==> config.mk <==
export PLATFORM = asap7
export DESIGN_NAME = snitch_icache_data_ctrl
export DESIGN_NICKNAME = d
export VERILOG_FILES = /design/src/rtl/snitch_icache_data_ctrl.sv
export SDC_FILE = /design/constraint.sdc
export NUM_CORES = 1
export LEC_CHECK = 0
export ABC_CLOCK_PERIOD_IN_PS = 355
export BUFFER_PORTS_ARGS = -buffer_cell BUFx2_ASAP7_75t_R
export CAP_MARGIN = 30
export CORE_AREA = 1 1 31.1 31.3
export CORNER = BC
export CTS_CLUSTER_DIAMETER = 25
export CTS_CLUSTER_SIZE = 30
export DETAILED_ROUTE_END_ITERATION = 6
export DIE_AREA = 0 0 32.1 32.3
export MAX_ROUTING_LAYER = M5
export SETUP_SLACK_MARGIN = 15.0
export SLEW_MARGIN = 10
export SYNTH_ARGS = -nofsm -noshare
export SYNTH_HDL_FRONTEND = slang
export SYNTH_SLANG_ARGS = --single-unit
==> constraint.sdc <==
# times in ps, capacitances in fF
create_clock -name clk_i -period 355 [get_ports clk_i]
set_input_delay 35.5 -clock clk_i [delete_from_list [all_inputs] [get_ports clk_i]]
set_output_delay 35.5 -clock clk_i [all_outputs]
set_load 2 [all_outputs]
==> src/rtl/snitch_icache_data_ctrl.sv <==
// Data SRAM access controller for the instruction cache.
// Shares one SRAM port between lookup reads and refill writes. Read lines
// come back over a valid/ready port, and a one-entry hold register absorbs
// back-pressure. Refills normally win the port. A starvation counter forces
// a waiting lookup through after MAX_STALL consecutive refill wins.
module snitch_icache_data_ctrl #(
    parameter int unsigned WAY_COUNT  = 4,
    parameter int unsigned LINE_COUNT = 128,
    parameter int unsigned LINE_WIDTH = 128,
    parameter int unsigned MAX_STALL  = 4,
    localparam int unsigned AW = $clog2(LINE_COUNT),
    localparam int unsigned WW = (WAY_COUNT > 1) ? $clog2(WAY_COUNT) : 1
) (
    input  logic                                 clk_i,
    input  logic                                 rst_i,
    input  logic                                 lookup_valid_i,
    output logic                                 lookup_ready_o,
    input  logic [AW-1:0]                        lookup_addr_i,
    input  logic [WW-1:0]                        lookup_way_i,
    output logic                                 rsp_valid_o,
    input  logic                                 rsp_ready_i,
    output logic [LINE_WIDTH-1:0]                rsp_data_o,
    input  logic                                 refill_valid_i,
    output logic                                 refill_ready_o,
    input  logic [AW-1:0]                        refill_addr_i,
    input  logic [WW-1:0]                        refill_way_i,
    input  logic [LINE_WIDTH-1:0]                refill_data_i,
    output logic [WAY_COUNT-1:0]                 ram_enable_o,
    output logic                                 ram_write_o,
    output logic [AW-1:0]                        ram_addr_o,
    output logic [LINE_WIDTH-1:0]                ram_wdata_o,
    input  logic [WAY_COUNT-1:0][LINE_WIDTH-1:0] ram_rdata_i
);
    localparam int unsigned SW = $clog2(MAX_STALL + 1);

    logic                  pend_q;
    logic [WW-1:0]         way_q;
    logic                  hold_valid_q;
    logic [LINE_WIDTH-1:0] hold_data_q;
    logic [SW-1:0]         stall_cnt_q;

    logic rsp_free, force_lk, lookup_fire, refill_fire;

    // The hold register takes priority over the live SRAM output. This keeps
    // a stalled line stable even if a refill rewrites the same SRAM entry.
    assign rsp_valid_o = pend_q | hold_valid_q;
    assign rsp_data_o  = hold_valid_q ? hold_data_q : ram_rdata_i[way_q];
    assign rsp_free    = !rsp_valid_o | rsp_ready_i;

    // Force only when the lookup could actually be issued.
    // Otherwise the refill would be blocked for nothing.
    assign force_lk       = lookup_valid_i & rsp_free & (stall_cnt_q == SW'(MAX_STALL));
    assign refill_ready_o = !rst_i & !force_lk;
    assign lookup_ready_o = !rst_i & rsp_free & (!refill_valid_i | force_lk);

    assign lookup_fire = lookup_valid_i & lookup_ready_o;
    assign refill_fire = refill_valid_i & refill_ready_o;
    assign ram_wdata_o = refill_data_i;

    // SRAM port mux: the ready terms make the two fires mutually exclusive.
    always_comb begin
        ram_enable_o = '0;
        ram_write_o  = 1'b0;
        ram_addr_o   = lookup_addr_i;
        if (refill_fire) begin
            ram_enable_o = WAY_COUNT'(1) << refill_way_i;
            ram_write_o  = 1'b1;
            ram_addr_o   = refill_addr_i;
        end else if (lookup_fire) begin
            ram_enable_o = WAY_COUNT'(1) << lookup_way_i;
        end
    end

    // Response tracking, hold capture and the starvation counter.
    always_ff @(posedge clk_i) begin
        if (rst_i) begin
            pend_q       <= 1'b0;
            way_q        <= '0;
            hold_valid_q <= 1'b0;
            hold_data_q  <= '0;
            stall_cnt_q  <= '0;
        end else begin
            pend_q <= lookup_fire;
            if (lookup_fire) way_q <= lookup_way_i;

            // Stalled SRAM data is captured before the next access can change it.
            if (pend_q & !rsp_ready_i) begin
                hold_valid_q <= 1'b1;
                hold_data_q  <= ram_rdata_i[way_q];
            end else if (hold_valid_q & rsp_ready_i) begin
                hold_valid_q <= 1'b0;
            end

            if (lookup_fire) begin
                stall_cnt_q <= '0;
            end else if (lookup_valid_i & refill_fire & rsp_free &
                         (stall_cnt_q != SW'(MAX_STALL))) begin
                stall_cnt_q <= stall_cnt_q + 1'b1;
            end
        end
    end
endmodule

==> asap7_excerpts/config.mk <==
# From asap7/config.mk (excerpt)
# A value set with ?= is a default, which the design's own settings replace.
export DONT_USE_CELLS          = *x1p*_ASAP7* *xp*_ASAP7*
export DONT_USE_CELLS          += SDF* ICG*
export IO_PLACER_H             ?= M4
export IO_PLACER_V             ?= M5
export MIN_ROUTING_LAYER       ?= M2
export MIN_CLK_ROUTING_LAYER   ?= M4
export MAX_ROUTING_LAYER       ?= M7
==> asap7_excerpts/tech.lef <==
# From asap7/lef/asap7_tech_1x_201209.lef (excerpt)
LAYER M2
  TYPE ROUTING ;
  DIRECTION HORIZONTAL ;
  WIDTH 0.018 ;
  PITCH 0.045 0.036 ;
END M2
LAYER M3
  TYPE ROUTING ;
  DIRECTION VERTICAL ;
  PITCH 0.036 ;
  WIDTH 0.018 ;
END M3
LAYER M4
  TYPE ROUTING ;
  DIRECTION HORIZONTAL ;
  PITCH 0.048 ;
  WIDTH 0.024 ;
END M4
LAYER M5
  TYPE ROUTING ;
  DIRECTION VERTICAL ;
  PITCH 0.048 ;
  WIDTH 0.024 ;
END M5
LAYER M6
  TYPE ROUTING ;
  DIRECTION HORIZONTAL ;
  PITCH 0.064 ;
  WIDTH 0.032 ;
END M6
LAYER M7
  TYPE ROUTING ;
  DIRECTION VERTICAL ;
  PITCH 0.064 ;
  WIDTH 0.032 ;
  TYPE ROUTING ;
  DIRECTION VERTICAL ;
END M7
# From asap7/lef/asap7sc7p5t_28_R_1x_220121a.lef (excerpt)
SITE asap7sc7p5t
  CLASS CORE ;
  SIZE 0.054 BY 0.270 ;
END asap7sc7p5t
==> asap7_excerpts/setRC.tcl <==
# From asap7/setRC.tcl (excerpt)
# Resistance in kohm and capacitance in fF, per um of wire. Final timing uses extracted values instead.
set_layer_rc -layer M2 -resistance 4.62311E-02 -capacitance 1.84542E-01
set_layer_rc -layer M3 -resistance 3.63251E-02 -capacitance 1.53955E-01
set_layer_rc -layer M4 -resistance 2.03083E-02 -capacitance 1.89434E-01
set_layer_rc -layer M5 -resistance 1.93005E-02 -capacitance 1.71593E-01
set_layer_rc -layer M6 -resistance 1.18619E-02 -capacitance 1.76146E-01
set_layer_rc -layer M7 -resistance 1.25311E-02 -capacitance 1.47030E-01
set_wire_rc -signal -resistance 3.23151E-02 -capacitance 1.73323E-01
set_wire_rc -clock -resistance 5.13971E-02 -capacitance 1.44549E-01
==> asap7_excerpts/cells.lib <==
/* An excerpt, not the whole library; the values are those that the flow read. It holds, for a
   selection of cell families, the type with the most total area after synthesis of run 1. Some
   cells of the worst setup path after synthesis of run 1 are included. Delay tables are given for
   some arcs of that path, cut to the rows and columns near its slews and loads. Where several
   tables fit an arc's edges, the slowest sets its delay; tables that set no delay on this path are
   left out. All files have the units and conditions of the first. Everything else is left out. */
/* asap7/lib/NLDM/asap7sc7p5t_INVBUF_RVT_FF_nldm_220122.lib.gz */
library (asap7sc7p5t_INVBUF_RVT_FF_nldm_211120) {
  delay_model : table_lookup;
  capacitive_load_unit (1,ff);
  leakage_power_unit : "1pW";
  time_unit : "1ps";
  voltage_unit : "1V";
  nom_temperature : 0;
  nom_voltage : 0.77;
  operating_conditions (PVT_0P77V_0C) {
    process : 1;
    temperature : 0;
    voltage : 0.77;
  }
  lu_table_template (delay_template_7x7_x1) {
    variable_1 : input_net_transition;
    variable_2 : total_output_net_capacitance;
  }
  cell (BUFx3_ASAP7_75t_R) {
    area : 0.08748;
    pin (Y) {
      direction : output;
      function : "A";
      timing () {
        related_pin : "A";
        timing_sense : positive_unate;
        timing_type : combinational;
        cell_rise (delay_template_7x7_x1) {
          index_1 ("10, 20");
          index_2 ("2.88, 5.76, 11.52, 23.04");
          values ( \
            "14.7776, 17.6644, 22.9715, 33.2555", \
            "17.495, 20.3944, 25.6585, 35.9459" \
          );
        }
      }
    }
    pin (A) {
      direction : input;
      capacitance : 0.693513;
      rise_capacitance : 0.693366;
      fall_capacitance : 0.693513;
    }
  }
}
/* asap7/lib/NLDM/asap7sc7p5t_OA_RVT_FF_nldm_211120.lib.gz */
library (asap7sc7p5t_OA_RVT_FF_nldm_211120) {
  lu_table_template (delay_template_7x7_x1) {
    variable_1 : input_net_transition;
    variable_2 : total_output_net_capacitance;
  }
  cell (OA211x2_ASAP7_75t_R) {
    area : 0.11664;
    pin (Y) {
      direction : output;
      function : "(A1 * B * C) + (A2 * B * C)";
      timing () {
        related_pin : "B";
        timing_sense : positive_unate;
        timing_type : combinational;
        when : "(A1 * A2 * C)";
        cell_fall (delay_template_7x7_x1) {
          index_1 ("5, 10");
          index_2 ("1.44, 2.88");
          values ( \
            "25.5709, 28.4498", \
            "27.1545, 30.0301" \
          );
        }
      }
    }
    pin (A1) {
      direction : input;
      capacitance : 0.541166;
      rise_capacitance : 0.536639;
      fall_capacitance : 0.541166;
    }
    pin (A2) {
      direction : input;
      capacitance : 0.570419;
      rise_capacitance : 0.570067;
      fall_capacitance : 0.570419;
    }
    pin (B) {
      direction : input;
      capacitance : 0.437017;
      rise_capacitance : 0.437017;
      fall_capacitance : 0.430291;
    }
    pin (C) {
      direction : input;
      capacitance : 0.447261;
      rise_capacitance : 0.447261;
      fall_capacitance : 0.439142;
    }
  }
  cell (OAI21x1_ASAP7_75t_R) {
    area : 0.11664;
    leakage_power () {
      value : 91.5746;
    }
    pin (Y) {
      direction : output;
      function : "(!A1 * !A2) + (!B)";
      timing () {
        related_pin : "B";
        timing_sense : negative_unate;
        timing_type : combinational;
        when : "(!A1 * A2)";
        cell_rise (delay_template_7x7_x1) {
          index_1 ("5, 10, 20, 40");
          index_2 ("1.44, 2.88");
          values ( \
            "5.54415, 7.57303", \
            "7.0775, 9.24196", \
            "9.28714, 12.1151", \
            "12.2873, 16.1448" \
          );
        }
      }
    }
    pin (A1) {
      direction : input;
      capacitance : 1.23921;
      rise_capacitance : 1.23921;
      fall_capacitance : 1.22492;
    }
    pin (A2) {
      direction : input;
      capacitance : 1.07892;
      rise_capacitance : 1.07761;
      fall_capacitance : 1.07892;
    }
    pin (B) {
      direction : input;
      capacitance : 1.37889;
      rise_capacitance : 1.37827;
      fall_capacitance : 1.37889;
    }
  }
}
/* asap7/lib/NLDM/asap7sc7p5t_SIMPLE_RVT_FF_nldm_211120.lib.gz */
library (asap7sc7p5t_SIMPLE_RVT_FF_nldm_250407) {
  lu_table_template (delay_template_7x7) {
    variable_1 : input_net_transition;
    variable_2 : total_output_net_capacitance;
  }
  cell (NAND2x1_ASAP7_75t_R) {
    area : 0.08748;
    cell_leakage_power : 73.0228;
    leakage_power () {
      value : 73.0228;
    }
    pin (Y) {
      direction : output;
      function : "(!A) + (!B)";
      timing () {
        related_pin : "A";
        timing_sense : negative_unate;
        timing_type : combinational;
        cell_fall (delay_template_7x7) {
          index_1 ("20, 40");
          index_2 ("0.72, 1.44");
          values ( \
            "7.63134, 9.55224", \
            "8.94421, 11.3913" \
          );
        }
      }
    }
    pin (A) {
      direction : input;
      capacitance : 1.07898;
      rise_capacitance : 1.07898;
      fall_capacitance : 1.04531;
    }
    pin (B) {
      direction : input;
      capacitance : 1.08055;
      rise_capacitance : 1.07894;
      fall_capacitance : 1.08055;
    }
  }
  cell (OR3x1_ASAP7_75t_R) {
    area : 0.08748;
    cell_leakage_power : 72.8067;
    leakage_power () {
      value : 72.8067;
    }
    pin (Y) {
      direction : output;
      function : "(A) + (B) + (C)";
      timing () {
        related_pin : "B";
        timing_sense : positive_unate;
        timing_type : combinational;
        cell_fall (delay_template_7x7) {
          index_1 ("10, 20, 40");
          index_2 ("0.72, 1.44");
          values ( \
            "20.2748, 22.8326", \
            "22.4748, 25.0305", \
            "25.9875, 28.6273" \
          );
        }
      }
    }
    pin (A) {
      direction : input;
      capacitance : 0.653695;
      rise_capacitance : 0.653695;
      fall_capacitance : 0.652467;
    }
    pin (B) {
      direction : input;
      capacitance : 0.613187;
      rise_capacitance : 0.60146;
      fall_capacitance : 0.613187;
    }
    pin (C) {
      direction : input;
      capacitance : 0.646268;
      rise_capacitance : 0.633163;
      fall_capacitance : 0.646268;
    }
  }
}
/* asap7/lib/NLDM/asap7sc7p5t_SEQ_RVT_FF_nldm_220123.lib */
library (asap7sc7p5t_SEQ_RVT_FF_nldm_220123) {
  lu_table_template (delay_template_7x7) {
    variable_1 : input_net_transition;
    variable_2 : total_output_net_capacitance;
  }
  cell (DFFHQNx1_ASAP7_75t_R) {
    area : 0.2916;
    leakage_power () {
      value : 150.698;
    }
    pin (QN) {
      direction : output;
      function : "IQN";
      timing () {
        related_pin : "CLK";
        timing_sense : non_unate;
        timing_type : rising_edge;
        cell_rise (delay_template_7x7) {
          index_1 ("5, 10");
          index_2 ("0.72, 1.44");
          values ( \
            "33.7549, 37.0862", \
            "35.3278, 38.6193" \
          );
        }
      }
    }
    pin (CLK) {
      direction : input;
      capacitance : 0.52201;
      rise_capacitance : 0.517449;
      fall_capacitance : 0.52201;
    }
    pin (D) {
      direction : input;
      capacitance : 0.62135;
      rise_capacitance : 0.62135;
      fall_capacitance : 0.619256;
    }
    ff (IQN,IQNN) {
      clocked_on : "CLK";
      next_state : "!D";
    }
  }
}
## Word-level counts from Yosys, hierarchy flattened

Index checks and enable logic that the tools add are counted.

| word-level totals | value |
|---|---|
| register bits after elaboration | 135 |
| input bits | 663 |
| word-level logic and storage cells | 42 |

| operators by class | value |
|---|---|
| add/sub/neg operators | 1 |
| order comparisons | 1 |
| eq/ne operators | 2 |
| shift-type cells | 2 |
| muxes and demuxes | 9 |
| bitwise gates (word level) | 15 |
| reduce and logical (&&, ||, !) cells | 7 |

Operator list:

| kind | count |
|---|---|
| $bmux 128 s2 | 1 |
| $mux 128 | 2 |
| $and 1x1->1 | 12 |
| $mux 4 | 2 |
| $shl 1x2->4 const A | 2 |
| $mux 7 | 1 |
| $logic_not 1->1 | 5 |
| $add 3x1->3 const B | 1 |
| $eq 3x3->1 const B | 1 |
| $lt 2x3->1 const B | 1 |
| $mux 1 | 3 |
| $ne 3x3->1 const B | 1 |
| $or 1x1->1 | 3 |
| $reduce_bool 2->1 | 1 |
| $reduce_or 2->1 | 1 |

## Depth between registers and ports, before layout

Gate-level depths: netlist of run 1.

| depth | value |
|---|---|
| depth after elaboration | 11 |
| mapped depth | 7 |

## Least setup slack after synthesis of run 1

No wires, ideal clock.

| path | value |
|---|---|
| path kind | reg2out |
| start point | reg way_q[0] |
| end point | out rsp_data_o[104] |
| data arrival time | 158.3 ps |
| data required time | 319.5 ps |
| slack | 161.2 ps |
| cell stages (with the launch flop) | 8 |
| buffers on the path | 3 |
| cells stage by stage | DFFHQNx1 -> BUFx3 -> BUFx3 -> BUFx3 -> NAND2x1 -> OA211x2 -> OR3x1 -> OAI21x1 |

| on the way | value |
|---|---|
| word-level cells in the longest chain between the ends | 3 |

RTL lines:

| item | line | text |
|---|---|---|
| from (decl) | 37 | `logic [WW-1:0] way_q;` |
| from (signal assigned) | 84 | `if (lookup_fire) way_q <= lookup_way_i;` |
| $bmux 128 s2 | 47 | `assign rsp_data_o = hold_valid_q ? hold_data_q : ram_rdata_i[way_q];` |
| $mux 128 (not written as such) | 47 |  |
| $mux 128 | 47 |  |
| to (decl) | 22 | `output logic [LINE_WIDTH-1:0] rsp_data_o,` |

Every way passes these cells. The select of a mux whose other input is x is not followed.

## Worst setup path in the final report of run 1

| path | value |
|---|---|
| start point | reg way_q[0] |
| end point | out rsp_data_o[103] |

Same word-level chain as after synthesis.

## Use of the excerpt's cells after synthesis of run 1

Cells by type:

| cell type | count | area of all instances (um^2) |
|---|---|---|
| DFFHQNx1 | 135 | 39.366 |
| OAI21x1 | 259 | 30.210 |
| OA211x2 | 258 | 30.093 |
| OR3x1 | 260 | 22.745 |
| NAND2x1 | 259 | 22.657 |
| BUFx3 | 25 | 2.187 |
| types not in the excerpt (18) | 556 | 34.146 |
| all cells | 1752 | 181.404 |

## Slew, load and delay along the worst setup path after synthesis of run 1

No wires, ideal clock.

| launch | value |
|---|---|
| path kind | reg2out |
| launch clock arrival | 0.0 ps |

Arcs:

| cell type | timing arc | transitions | slew at the input (ps) | output load (fF) | arc delay (ps) | arrival at the output (ps) |
|---|---|---|---|---|---|---|
| DFFHQNx1 | CLK -> QN | rise -> rise | 0.0 | 0.69 | 32.1 | 32.1 |
| BUFx3 | A -> Y | rise -> rise | 12.4 | 6.34 | 18.9 | 50.9 |
| BUFx3 | A -> Y | rise -> rise | 15.8 | 6.00 | 19.5 | 70.4 |
| BUFx3 | A -> Y | rise -> rise | 15.3 | 10.79 | 23.7 | 94.1 |
| NAND2x1 | A -> Y | rise -> fall | 24.6 | 0.43 | 7.1 | 101.2 |
| OA211x2 | B -> Y | fall -> fall | 7.2 | 1.27 | 25.9 | 127.1 |
| OR3x1 | B -> Y | fall -> fall | 10.8 | 1.38 | 22.8 | 149.9 |
| OAI21x1 | B -> Y | fall -> rise | 11.9 | 2.00 | 8.4 | 158.3 |

| end of the path | value |
|---|---|
| data arrival time | 158.3 ps |
| data required time | 319.5 ps |
| slack | 161.2 ps |

==> results.md, run 1 <==
* Worst vdd ir at ~4.6 mV
* Die height at ~32 µm
* Gr usage total at ~11%
* Largest fanout on the critical path at 71
* Status: finished, final reports clean
* M4 wire len at between 800 and 900 µm
* Worst Setup Start Kind: flop
* Hold depth at 5
* 1st-iter DRT viols at about 390
* Count of final setup violators at 0
* Post-Place Cells at ~2,500
* Post-route ant nets at 0
* Core area at around 900 µm²
* Critical path start-end classification: reg2out
* Setup TNS at 0 ps
* Netlist cell types at 24
* Via density per instance at around 7.0
* Switching Fraction at 30.0%
* Post-Synthesis Cell Area at 181 µm²
* Worst reg2reg path depth at 5
* Main synth FF type: DFFHQNx1
* Gr ovfl total at 0
* Complex-gate fraction of the synthesized area at roughly a third
* Post-synthesis sequential area ratio at between 20% and 30%
* Adder-cell share of the synthesized area at 0%
* Final hold vios at 0
* Internal Power at 1.66 mW
* Later-pin clock latency in the skew report at between 60 and 70 ps
* Clk sinks at about 140
* Proportion of layout cells with a drive suffix above 1 at 49.3%
* Static Leak at 159 nW
* Clk network pwr share at between 40% and 50%
* Worst slew pin tran at approximately 220 ps
* P&R area growth vs syn at 34.3%
* Layout filler cell count at between 4,000 and 5,000
* Period utilisation layout at a little over nine tenths
* Comb pwr share at approximately a third
* DRT Pass-1 Iters at 4
* PwrDens at 9750 nW/µm²
* Maximum clock insertion buffer count at 2
* Final Skew at around 7 ps
* Fmax at 2.85 GHz
* Multi-input logic area at ~110 µm²
* Max Cap Viol at 0
* Sw power at about 700 µW
* WP data arrival at 315 ps
* Crit. End Element: output port
* Final Critical Period at about 350 ps
* Critical Path RT at 320 ps
* Pin count of the biggest net entering global routing at 115
* Total Routed Length at 7.44 mm
* Ys async rst share at 0%
* Wire length on M3 at 3.09 mm
* First-pass GRT wire length at roughly 10 mm
* Antenna diode count at 0
* Syn Inst Count at around 1,800
* Main combinational cell family by area after synthesis: compound AO/OA/AOI/OAI gates
* Post-synthesis simple-gate area fraction at between 20% and 30%
* Max layer used: M5
* Placer Congestion at 0.665
* Root cell of the clock tree: BUFx8
* Final cell count without fillers at between 2,000 and 3,000
* Placement row count at roughly 110
* Count of state elements after synthesis at about 140
* RSZ-0062 raised after global routing: no
* IO Port Bufs at slightly below 700
* M2 WL at 2.77 mm
* Slew Limit Fails at 0
* DRC Markers at 0
* Yosys warning count at 1
* Clock edge transition at the registers on the reported setup and hold paths at 14 ps
* Die ar. at just over 1000 µm²
* Chip width at between 30 and 40 µm
* # IOs at slightly above 900
* Detailed placement HPWL at 5.91 mm
* Mean routed wirelength per cell at 2.81 µm
* CTS tree: done
* Vias in the first global route at ~17,000
* Post-synthesis xor/xnor area fraction at 0%
* Worst hold-check path type: in2reg
* TritonCTS Buffers at 17
* Layout Nets at ~3,000
* Via Count at roughly 19,000
* # H-tree levels at 4
* Average cell area after synthesis at approximately 0.10 µm²
* Initial core utilization at about a fifth
* FF+latch area at roughly 39 µm²
* Sequential Power Share at roughly a quarter
* Max_slew headroom at between 30% and 40%
* Post-Syn Nets at 2,415
worst max-delay path: stages (launching register included):
cell	delay, ps
DFFHQNx3	49
BUFx3	21
BUFx12f	21
OA211x2	54
OR3x1	25
OAI21x1	6
BUFx2	20
cell usage in the layout, fill, tap and decap left out, drive strengths merged, types with 3 or more instances in the layout:
cell	count
BUF	887
INV	273
OR3	260
NAND2	260
OAI21	259
OA211	258
DFFHQN	135
AO21	11
AND3	11
AND2	5
AO32	4
AOI21	3
final timing paths:
check | startpoint | endpoint | slack, ps
hold reg to reg | hold_data_q[37]$_SDFFE_PP0P_ | hold_data_q[37]$_SDFFE_PP0P_ | 37
setup / recovery | way_q[0]$_SDFFE_PP0P_ | rsp_data_o[103] | 4
setup reg to reg | way_q[0]$_SDFFE_PP0P_ | hold_data_q[103]$_SDFFE_PP0P_ | 109
hold / removal | ram_rdata_i[374] | hold_data_q[118]$_SDFFE_PP0P_ | 9
synth_stat cells, types with 3 or more instances:
library cell  count  area share, %
NAND2x1         259             12
AO32x1            4           0.26
OR3x1           260             13
AO21x1           11           0.53
OAI21x1         259             17
OA211x2         258             17
INVx1           265            6.4
AND3x1           10           0.48
AND2x2            5           0.24
BUFx2           243            9.8
BUFx3            25            1.2
AOI21x1           3           0.19
DFFHQNx1        135             22
logic make-up (layout without fill, tap and decap cells):
logic type | count (synthesis) | after routing
AO/OA/AOI/OAI | 537 | 537
buffers and inverters | 539 | 1161
flip-flops | 135 | 135
AND/OR/NAND/NOR | 541 | 541
per-stage QoR:
step | power, mW | setup WS [ps] | hold WS [ps] | area [µm²] | util [%]
floorplan | 1.14 | 161 | 35.9 | 181 | -
global placement | 1.38 | 80.2 | 36.5 | 224 | 24.9
detailed placement | 1.39 | 81.1 | 36.9 | 224 | 24.9
CTS | 2.40 | 15.1 | 0.159 | 243 | 27.0
global route | 2.45 | 8.43 | 4.46 | 244 | 27.1
finish | 2.37 | 4.05 | 9.08 | 244 | 27.1
registers in the layout (all words and copies together) (netlist names):
| register | flops |
|---|---|
| hold_data_q | 128 |
| hold_valid_q | 1 |
| pend_q | 1 |
| stall_cnt_q | 3 |
| way_q | 2 |
timing repair:
item | 4_1_cts | 5_1_grt
endpoints found under the hold margin | 49 | 0
pin swaps | 17 | 24
gates resized for setup | 7 | 18
setup buffers | 7 | 1
cloned | 0 | 2
endpoints found under the setup margin | 61 | 97
hold buffers | 119 | 0
power groups by stage:
stage / clock network, mW / logic [mW] / registers [mW]
after floorplan: 0 / 0.512 / 0.629
after global placement: 0 / 0.752 / 0.633
after detailed placement: 0 / 0.752 / 0.633
after CTS: 1.00 / 0.782 / 0.614
after global routing: 1.02 / 0.820 / 0.615
final: 0.978 / 0.782 / 0.614
routing by layer:
metal / track usage [%] / vias to the layer above
M1: - / 7028
M2: 18.1 / 9442
M3: 14.7 / 1453
M4: 4.07 / 732
M5: 4.41 / 0
M6: - / 0
M7: - / -
final cells by class:
cell class,instances,area share [%]
inverter,267,4.87
sequential,135,16.2
tap,278,3.33
clock inverter,7,0.371
clock buffer,25,3.23
multi-input combinational,1078,45.2
timing repair buffer,862,26.9
Note: power is estimated with default switching activity, not from simulation.
==> inputs of run 2 (changes only) <==
--- a/config.mk
+++ b/config.mk
@@ -6,7 +6,7 @@
 export NUM_CORES = 1
 export LEC_CHECK = 0
 export ABC_CLOCK_PERIOD_IN_PS = 355
-export BUFFER_PORTS_ARGS = -buffer_cell BUFx2_ASAP7_75t_R
+export BUFFER_PORTS_ARGS = -buffer_cell BUFx3_ASAP7_75t_R
 export CAP_MARGIN = 30
 export CORE_AREA = 1 1 31.1 31.3
 export CORNER = BC
@@ -15,7 +15,6 @@
 export DETAILED_ROUTE_END_ITERATION = 6
 export DIE_AREA = 0 0 32.1 32.3
 export MAX_ROUTING_LAYER = M5
-export SETUP_SLACK_MARGIN = 15.0
 export SLEW_MARGIN = 10
 export SYNTH_ARGS = -nofsm -noshare
 export SYNTH_HDL_FRONTEND = slang
==> run 2 against run 1 <==
The run now ends with negative setup slack unresolved. Die area did not move. Worst hold slack got worse by 1.1 ps. Wire length is 3.3% lower. Setup slack lost 9.3 ps. Sequential power about the same. Non-clock buffer count down 100. Cell count decreased by 3.8%.
==> results.md, run 2 (same netlist as run 1, synthesis figures left out) <==
* Period utilisation layout at 101% (+2.6 points)
* Clock edge transition at the registers on the reported setup and hold paths at 10 ps (-4 ps)
* 1st-iter DRT viols at 344 (-12%)
* Worst reg2reg path depth at 4 (-1)
* Cell Area, Placed at 235 µm² (+4.6%)
* Vias in the first global route at 16,888 (-2.6%)
* Final hold vios at 0 (unchanged)
* DRC Markers at 0 (unchanged)
* Commonest non-fill, non-tap cell in the layout: BUFx3
* Wire length on M3 at 2.94 mm (-4.7%)
* Failing checks: negative setup slack
* Pin count of the biggest net entering global routing at 69 (-40%)
* Max reg flops at 128 (unchanged)
* Final cell count without fillers at 2,552 (-3.8%)
* Maximum clock insertion buffer count at 2 (unchanged)
* Post-Place Cells at 2,491 (unchanged)
* Initial core utilization at 20.2% (unchanged)
* Hold EP: way_q[1]$_SDFFE_PP0P_
* CP Depth at 5 (-1)
* Antenna diode count at 0 (unchanged)
* P&R area growth vs syn at 35.0%
* Biggest regs: hold_data_q (128), stall_cnt_q (3), way_q (2)
* Mean routed wirelength per cell at 2.82 µm (+0.50%)
* Crit. End Element: output port
* Max_slew headroom at 5.59% (-26 points)
* Chip width at 32.1 µm (unchanged)
* Via Count at 17,927 (-3.9%)
* Placement row count at 111 (unchanged)
* Layout Nets at 2,924 (-3.3%)
* Count of final setup violators at 16 (+16)
* PwrDens at 9550 nW/µm² (-2.1%)
* Largest fanout on the critical path at 64 (-9.9%)
* Later-pin clock latency in the skew report at 64 ps (about the same)
* Core area at 900 µm² (unchanged)
* Worst r2r src: way_q[1]$_SDFFE_PP0P_
* Max Cap Viol at 0 (unchanged)
* Setup TNS at -52.6 ps (-52.6 ps)
* Total Routed Length at 7.20 mm (-3.3%)
* M2 WL at 2.66 mm (-3.9%)
* Die height at 32.3 µm (unchanged)
* Most frequent cells in the layout: BUFx3, INVx1, NAND2x1, OR3x1, OAI21x1
* RSZ-0062 raised after global routing: no
* Final instance area at 245 µm² (+0.50%)
* Switching Fraction at 29.8% (-0.23 points)
* Top reg by flops: hold_data_q
* WP data arrival at 325 ps (+9 ps)
* CTS tree: done
* Reg2Reg Setup Slack at 99 ps (-10 ps)
* Slowest-stage cell, CP: OA211x2
* Final Critical Period at 360 ps (+9.30 ps)
* Status: complete, but fails checks
* Post-route ant nets at 0 (unchanged)
* CP cell instances: BUFx10 -> OA211x2 -> OR3x1 -> OAI21x1 -> BUFx3
* Worst Setup Slack, final at -5.26 ps (-9.30 ps)
* Gr usage total at 10.5% (-0.32 points)
* Hold depth at 3 (-2)
* Critical path's largest stage delay at 76 ps (+22 ps)
* CP startpoint: way_q[1]$_SDFFE_PP0P_
* Slew Limit Fails at 0 (unchanged)
* IO Port Bufs at 677 (unchanged)
* M4 wire len at 882 µm (-0.79%)
* Clk network pwr share at 37.9% (-3.3 points)
* Post-CTS Setup Bufs at 0 (-7)
* Clk sinks at 135 (unchanged)
* Pre-CTS setup slack at 67.7 ps (-13.4 ps)
* Worst path bufs/invs at 2 (-1)
* Static Leak at 166 nW (+4.1%)
* Via density per instance at 7.02 (-0.14%)
* RR Endpoint: hold_data_q[67]$_SDFFE_PP0P_
* Root cell of the clock tree: BUFx8
* TritonCTS Buffers at 17 (unchanged)
* # IOs at 934 (unchanged)
* Sw power at 696 µW (-2.4%)
* Critical path start-end classification: reg2out
* Sequential Power Share at 26.4% (+0.5 points)
* Final Skew at 5.56 ps (-1.43 ps)
* Placer Congestion at 0.632 (-4.9%)
* Proportion of layout cells with a drive suffix above 1 at 47.0% (-2.3 points)
* Internal Power at 1.64 mW (-1.3%)
* Worst slew pin tran at 302 ps (+81.6 ps)
* Comb pwr share at 35.7% (+2.8 points)
* Critical Path RT at 320 ps (about the same)
* Detailed placement HPWL at 5.74 mm (-3.0%)
* Fmax at 2.78 GHz (-2.6%)
* Die ar. at 1040 µm² (unchanged)
* DRT Pass-1 Iters at 4 (unchanged)
* Worst Hold Launch: lookup_way_i[1]
* Hold slack at 7.99 ps (-1.09 ps)
* First-pass GRT wire length at 10.1 mm (-2.9%)
* Top delay family on crit path: compound AO/OA/AOI/OAI gates
* Gr ovfl total at 0 (unchanged)
* Worst vdd ir at 4.57 mV (-0.80%)
* Worst Setup Start Kind: flop
* # H-tree levels at 4 (unchanged)
* Worst hold-check path type: in2reg
==> run 2: layer usage <==
layer,global-route usage [%],part of all wire (%),vias to the layer above
M1,-,-,6828
M2,17.2,37,9070
M3,14.1,41,1324
M4,4.28,12,705
M5,4.49,9.9,0
M6,-,0,0
M7,-,0,-
==> run 2: final cells by class <==
class,instances,area [µm²]
Clock buffer,25,7.07
Clock inverter,7,0.598
Fill cell,4245,655
Inverter,267,11.8
Multi-Input combinational cell,1078,110
Sequential cell,135,39.4
Tap cell,278,8.11
Timing Repair Buffer,762,67.9
==> run 2: worst register-to-register path, stage by stage, from the launching register on <==
cell,delay (ps)
DFFHQNx2,45
BUFx10,25
OA211x2,142
OR3x1,25
OAI21x1,6
==> run 2: how the worst max path moves through the flow <==
stage	to	slack [ps]
floorplan	rsp_data_o[104]	161
global placement	rsp_data_o[44]	63
detailed placement	rsp_data_o[44]	68
CTS	rsp_data_o[44]	6
global route	rsp_data_o[74]	1
finish	rsp_data_o[64]	-5
==> run 2: stage by stage <==
stage | util, % | total power [mW]
final | 27.2 | 2.34
after global routing | 27.2 | 2.42
after CTS | 27.2 | 2.36
after detailed placement | 26.1 | 1.46
after global placement | 26.1 | 1.46
after floorplan | - | 1.14
==> run 2: what timing repair did <==
item | CTS | global route
endpoints found under the setup margin | 22 | 53
hold endpoints to repair | 18 | 0
pin swaps | 16 | 6
resized for setup | 2 | 3
cloned | 0 | 2
hold buffers | 27 | 0
==> run 2: power by group through the flow <==
stage                     clock network, mW  registers, mW  logic [mW]
after floorplan                           0          0.629       0.512
after global placement                    0          0.633       0.831
after detailed placement                  0          0.633       0.831
after CTS                             0.908          0.616       0.840
after global routing                  0.924          0.616       0.875
final                                 0.886          0.616       0.835
==> inputs of run 3 (changes only) <==
--- a/config.mk
+++ b/config.mk
@@ -7,7 +7,6 @@
 export LEC_CHECK = 0
 export ABC_CLOCK_PERIOD_IN_PS = 355
 export BUFFER_PORTS_ARGS = -buffer_cell BUFx3_ASAP7_75t_R
-export CAP_MARGIN = 30
 export CORE_AREA = 1 1 31.1 31.3
 export CORNER = BC
 export CTS_CLUSTER_DIAMETER = 25
@@ -15,6 +14,7 @@
 export DETAILED_ROUTE_END_ITERATION = 6
 export DIE_AREA = 0 0 32.1 32.3
 export MAX_ROUTING_LAYER = M5
+export REMOVE_ABC_BUFFERS = 1
 export SLEW_MARGIN = 10
 export SYNTH_ARGS = -nofsm -noshare
 export SYNTH_HDL_FRONTEND = slang
==> run 3 against run 2 <==
Largest power group unchanged. The run now ends clean. Die area unchanged. Design area shrank 1.3%. Sequential cell count stayed put. Fmax is 4.8% higher. Clock skew increased by 1.3 ps. Clock power is 3.4% higher.
==> results.md, run 3 (same netlist as run 1, synthesis figures left out) <==
* Final hold vios at 0 (unchanged)
* # H-tree levels at 4 (unchanged)
* First-pass GRT wire length at 13.6 mm (+35%)
* CP cell instances: INVx2 -> BUFx6f -> OA211x2 -> OR3x1 -> OAI21x1 -> BUFx3
* Hold depth at 5 (+2)
* Critical path start-end classification: reg2out
* Worst vdd ir at 3.68 mV (-19%)
* Max reg flops at 128 (unchanged)
* Fmax at 2.91 GHz (+4.8%)
* Die ar. at 1040 µm² (unchanged)
* Slowest-stage cell, CP: OA211x2
* Via density per instance at 7.37 (+5.0%)
* Die height at 32.3 µm (unchanged)
* Gr ovfl total at 0 (unchanged)
* Proportion of layout cells with a drive suffix above 1 at 46.1% (-0.83 points)
* Post-Place Cells at 2,479 (-0.48%)
* IO Port Bufs at 677 (unchanged)
* Final Skew at 6.84 ps (+1.28 ps)
* Mean routed wirelength per cell at 4.15 µm (+47%)
* Max_slew headroom at 25.3% (+20 points)
* Worst path bufs/invs at 3 (+1)
* Slew Limit Fails at 0 (unchanged)
* Layout filler cell count at 4,265 (+0.47%)
* Vias in the first global route at 16,675 (-1.3%)
* Top delay family on crit path: compound AO/OA/AOI/OAI gates
* M2 WL at 3.31 mm (+25%)
* TritonCTS Buffers at 17 (unchanged)
* Critical path's largest stage delay at 63 ps (-13 ps)
* Count of final setup violators at 0 (-16)
* Worst Setup Slack, final at 11.2 ps (+16.5 ps)
* RSZ-0062 raised after global routing: no
* Pin count of the biggest net entering global routing at 58 (-16%)
* P&R area growth vs syn at 33.2%
* Core area at 900 µm² (unchanged)
* Final Critical Period at 344 ps (-16.5 ps)
* Worst Setup Start Kind: flop
* Post-CTS Setup Bufs at 0 (unchanged)
* Placement row count at 111 (unchanged)
* Root cell of the clock tree: BUFx8
* Total Routed Length at 10.5 mm (+45%)
* Clock edge transition at the registers on the reported setup and hold paths at 16 ps (+6 ps)
* Most frequent cells in the layout: BUFx3, INVx1, NAND2x1, OR3x1, OAI21x1
* WP data arrival at 308 ps (-16 ps)
* DRC Markers at 0 (unchanged)
* Worst reg2reg path depth at 4 (unchanged)
* Commonest non-fill, non-tap cell in the layout: BUFx3
* Wire length on M3 at 3.18 mm (+8.0%)
* Status: finished, final reports clean
* Via Count at 18,560 (+3.5%)
* # IOs at 934 (unchanged)
* Final cell count without fillers at 2,517 (-1.4%)
* Max layer used: M5
* Static Leak at 161 nW (-2.8%)
* Antenna diode count at 0 (unchanged)
* Critical Path RT at 320 ps (about the same)
* Maximum clock insertion buffer count at 2 (unchanged)
* M4 wire len at 2.85 mm (+220%)
* Detailed placement HPWL at 8.66 mm (+51%)
* Biggest regs: hold_data_q (128), stall_cnt_q (3), way_q (2)
* Placer Congestion at 0.696 (+10%)
* 1st-iter DRT viols at 340 (-1.2%)
* Worst hold-check path type: in2reg
* Initial core utilization at 20.2% (unchanged)
* Top reg by flops: hold_data_q
* Period utilisation layout at 96.8% (-4.6 points)
* Chip width at 32.1 µm (unchanged)
* CTS tree: done
* PwrDens at 9800 nW/µm² (+2.6%)
* Gr usage total at 15.3% (+4.8 points)
* Crit. End Element: output port
* Post-route ant nets at 0 (unchanged)
* DRT Pass-1 Iters at 4 (unchanged)
* Clk sinks at 135 (unchanged)
* Layout Nets at 2,889 (-1.2%)
* Later-pin clock latency in the skew report at 63 ps (about the same)
* Worst slew pin tran at 239 ps (-63.0 ps)
* Max Cap Viol at 0 (unchanged)
* Pre-CTS setup slack at 90.7 ps (+23.0 ps)
* CP Depth at 6 (+1)
* Largest fanout on the critical path at 57 (-11%)
## run 3: worst paths after layout
check                                              startpoint                             to  slack, ps
worst max-delay path                    way_q[1]$_SDFFE_PP0P_                 rsp_data_o[60]         11
worst min-delay path                         ram_rdata_i[365]  hold_data_q[109]$_SDFFE_PP0P_          5
worst max register to register              pend_q$_SDFF_PP0_   hold_data_q[61]$_SDFFE_PP0P_        105
worst min register to register  hold_data_q[119]$_SDFFE_PP0P_  hold_data_q[119]$_SDFFE_PP0P_         37
## run 3: through the flow
stage	instance area, µm²	utilization, %	total power [mW]	setup TNS (ps)	hold WS (ps)
CTS	242	26.8	2.39	0	0.0146
finish	242	26.8	2.37	0	5.05
detailed placement	233	25.9	1.47	0	36.8
global route	242	26.8	2.44	0	3.58
floorplan	161	-	1.26	-260336	30.2
global placement	233	25.9	1.47	0	36.5
## run 3: worst min-delay path, stage by stage
cell and delay, ps:
BUFx3 10, NAND2x1 5, OA211x2 17, OR3x1 11, OAI21x1 5
## run 3: cell type report
class	count	area (µm²)	share of cell area, %
sequential	135	39.4	16.3
multi-input combinational	1078	110	45.5
tap	278	8.11	3.36
timing repair buffer	727	64.3	26.6
inverter	267	11.8	4.88
clock inverter	10	1.14	0.471
clock buffer	22	6.93	2.87
## run 3: report_power, final
group | switching (mW) | internal (mW)
combinational | 0.382 | 0.454
sequential | 0.0163 | 0.599
clock | 0.329 | 0.587
## run 3: per-layer routing
metal	GRT usage [%]	vias up
M7	-	-
M6	-	0
M5	6.92	0
M4	16.5	678
M3	15.1	1820
M2	21.8	9303
M1	-	6759
## run 3: timing repair
| item | in CTS | in global routing |
|---|---|---|
| gates resized for setup | 0 | 0 |
| hold endpoints to repair | 5 | 0 |
| setup endpoints to repair | 0 | 1 |
| hold buffers | 6 | 0 |
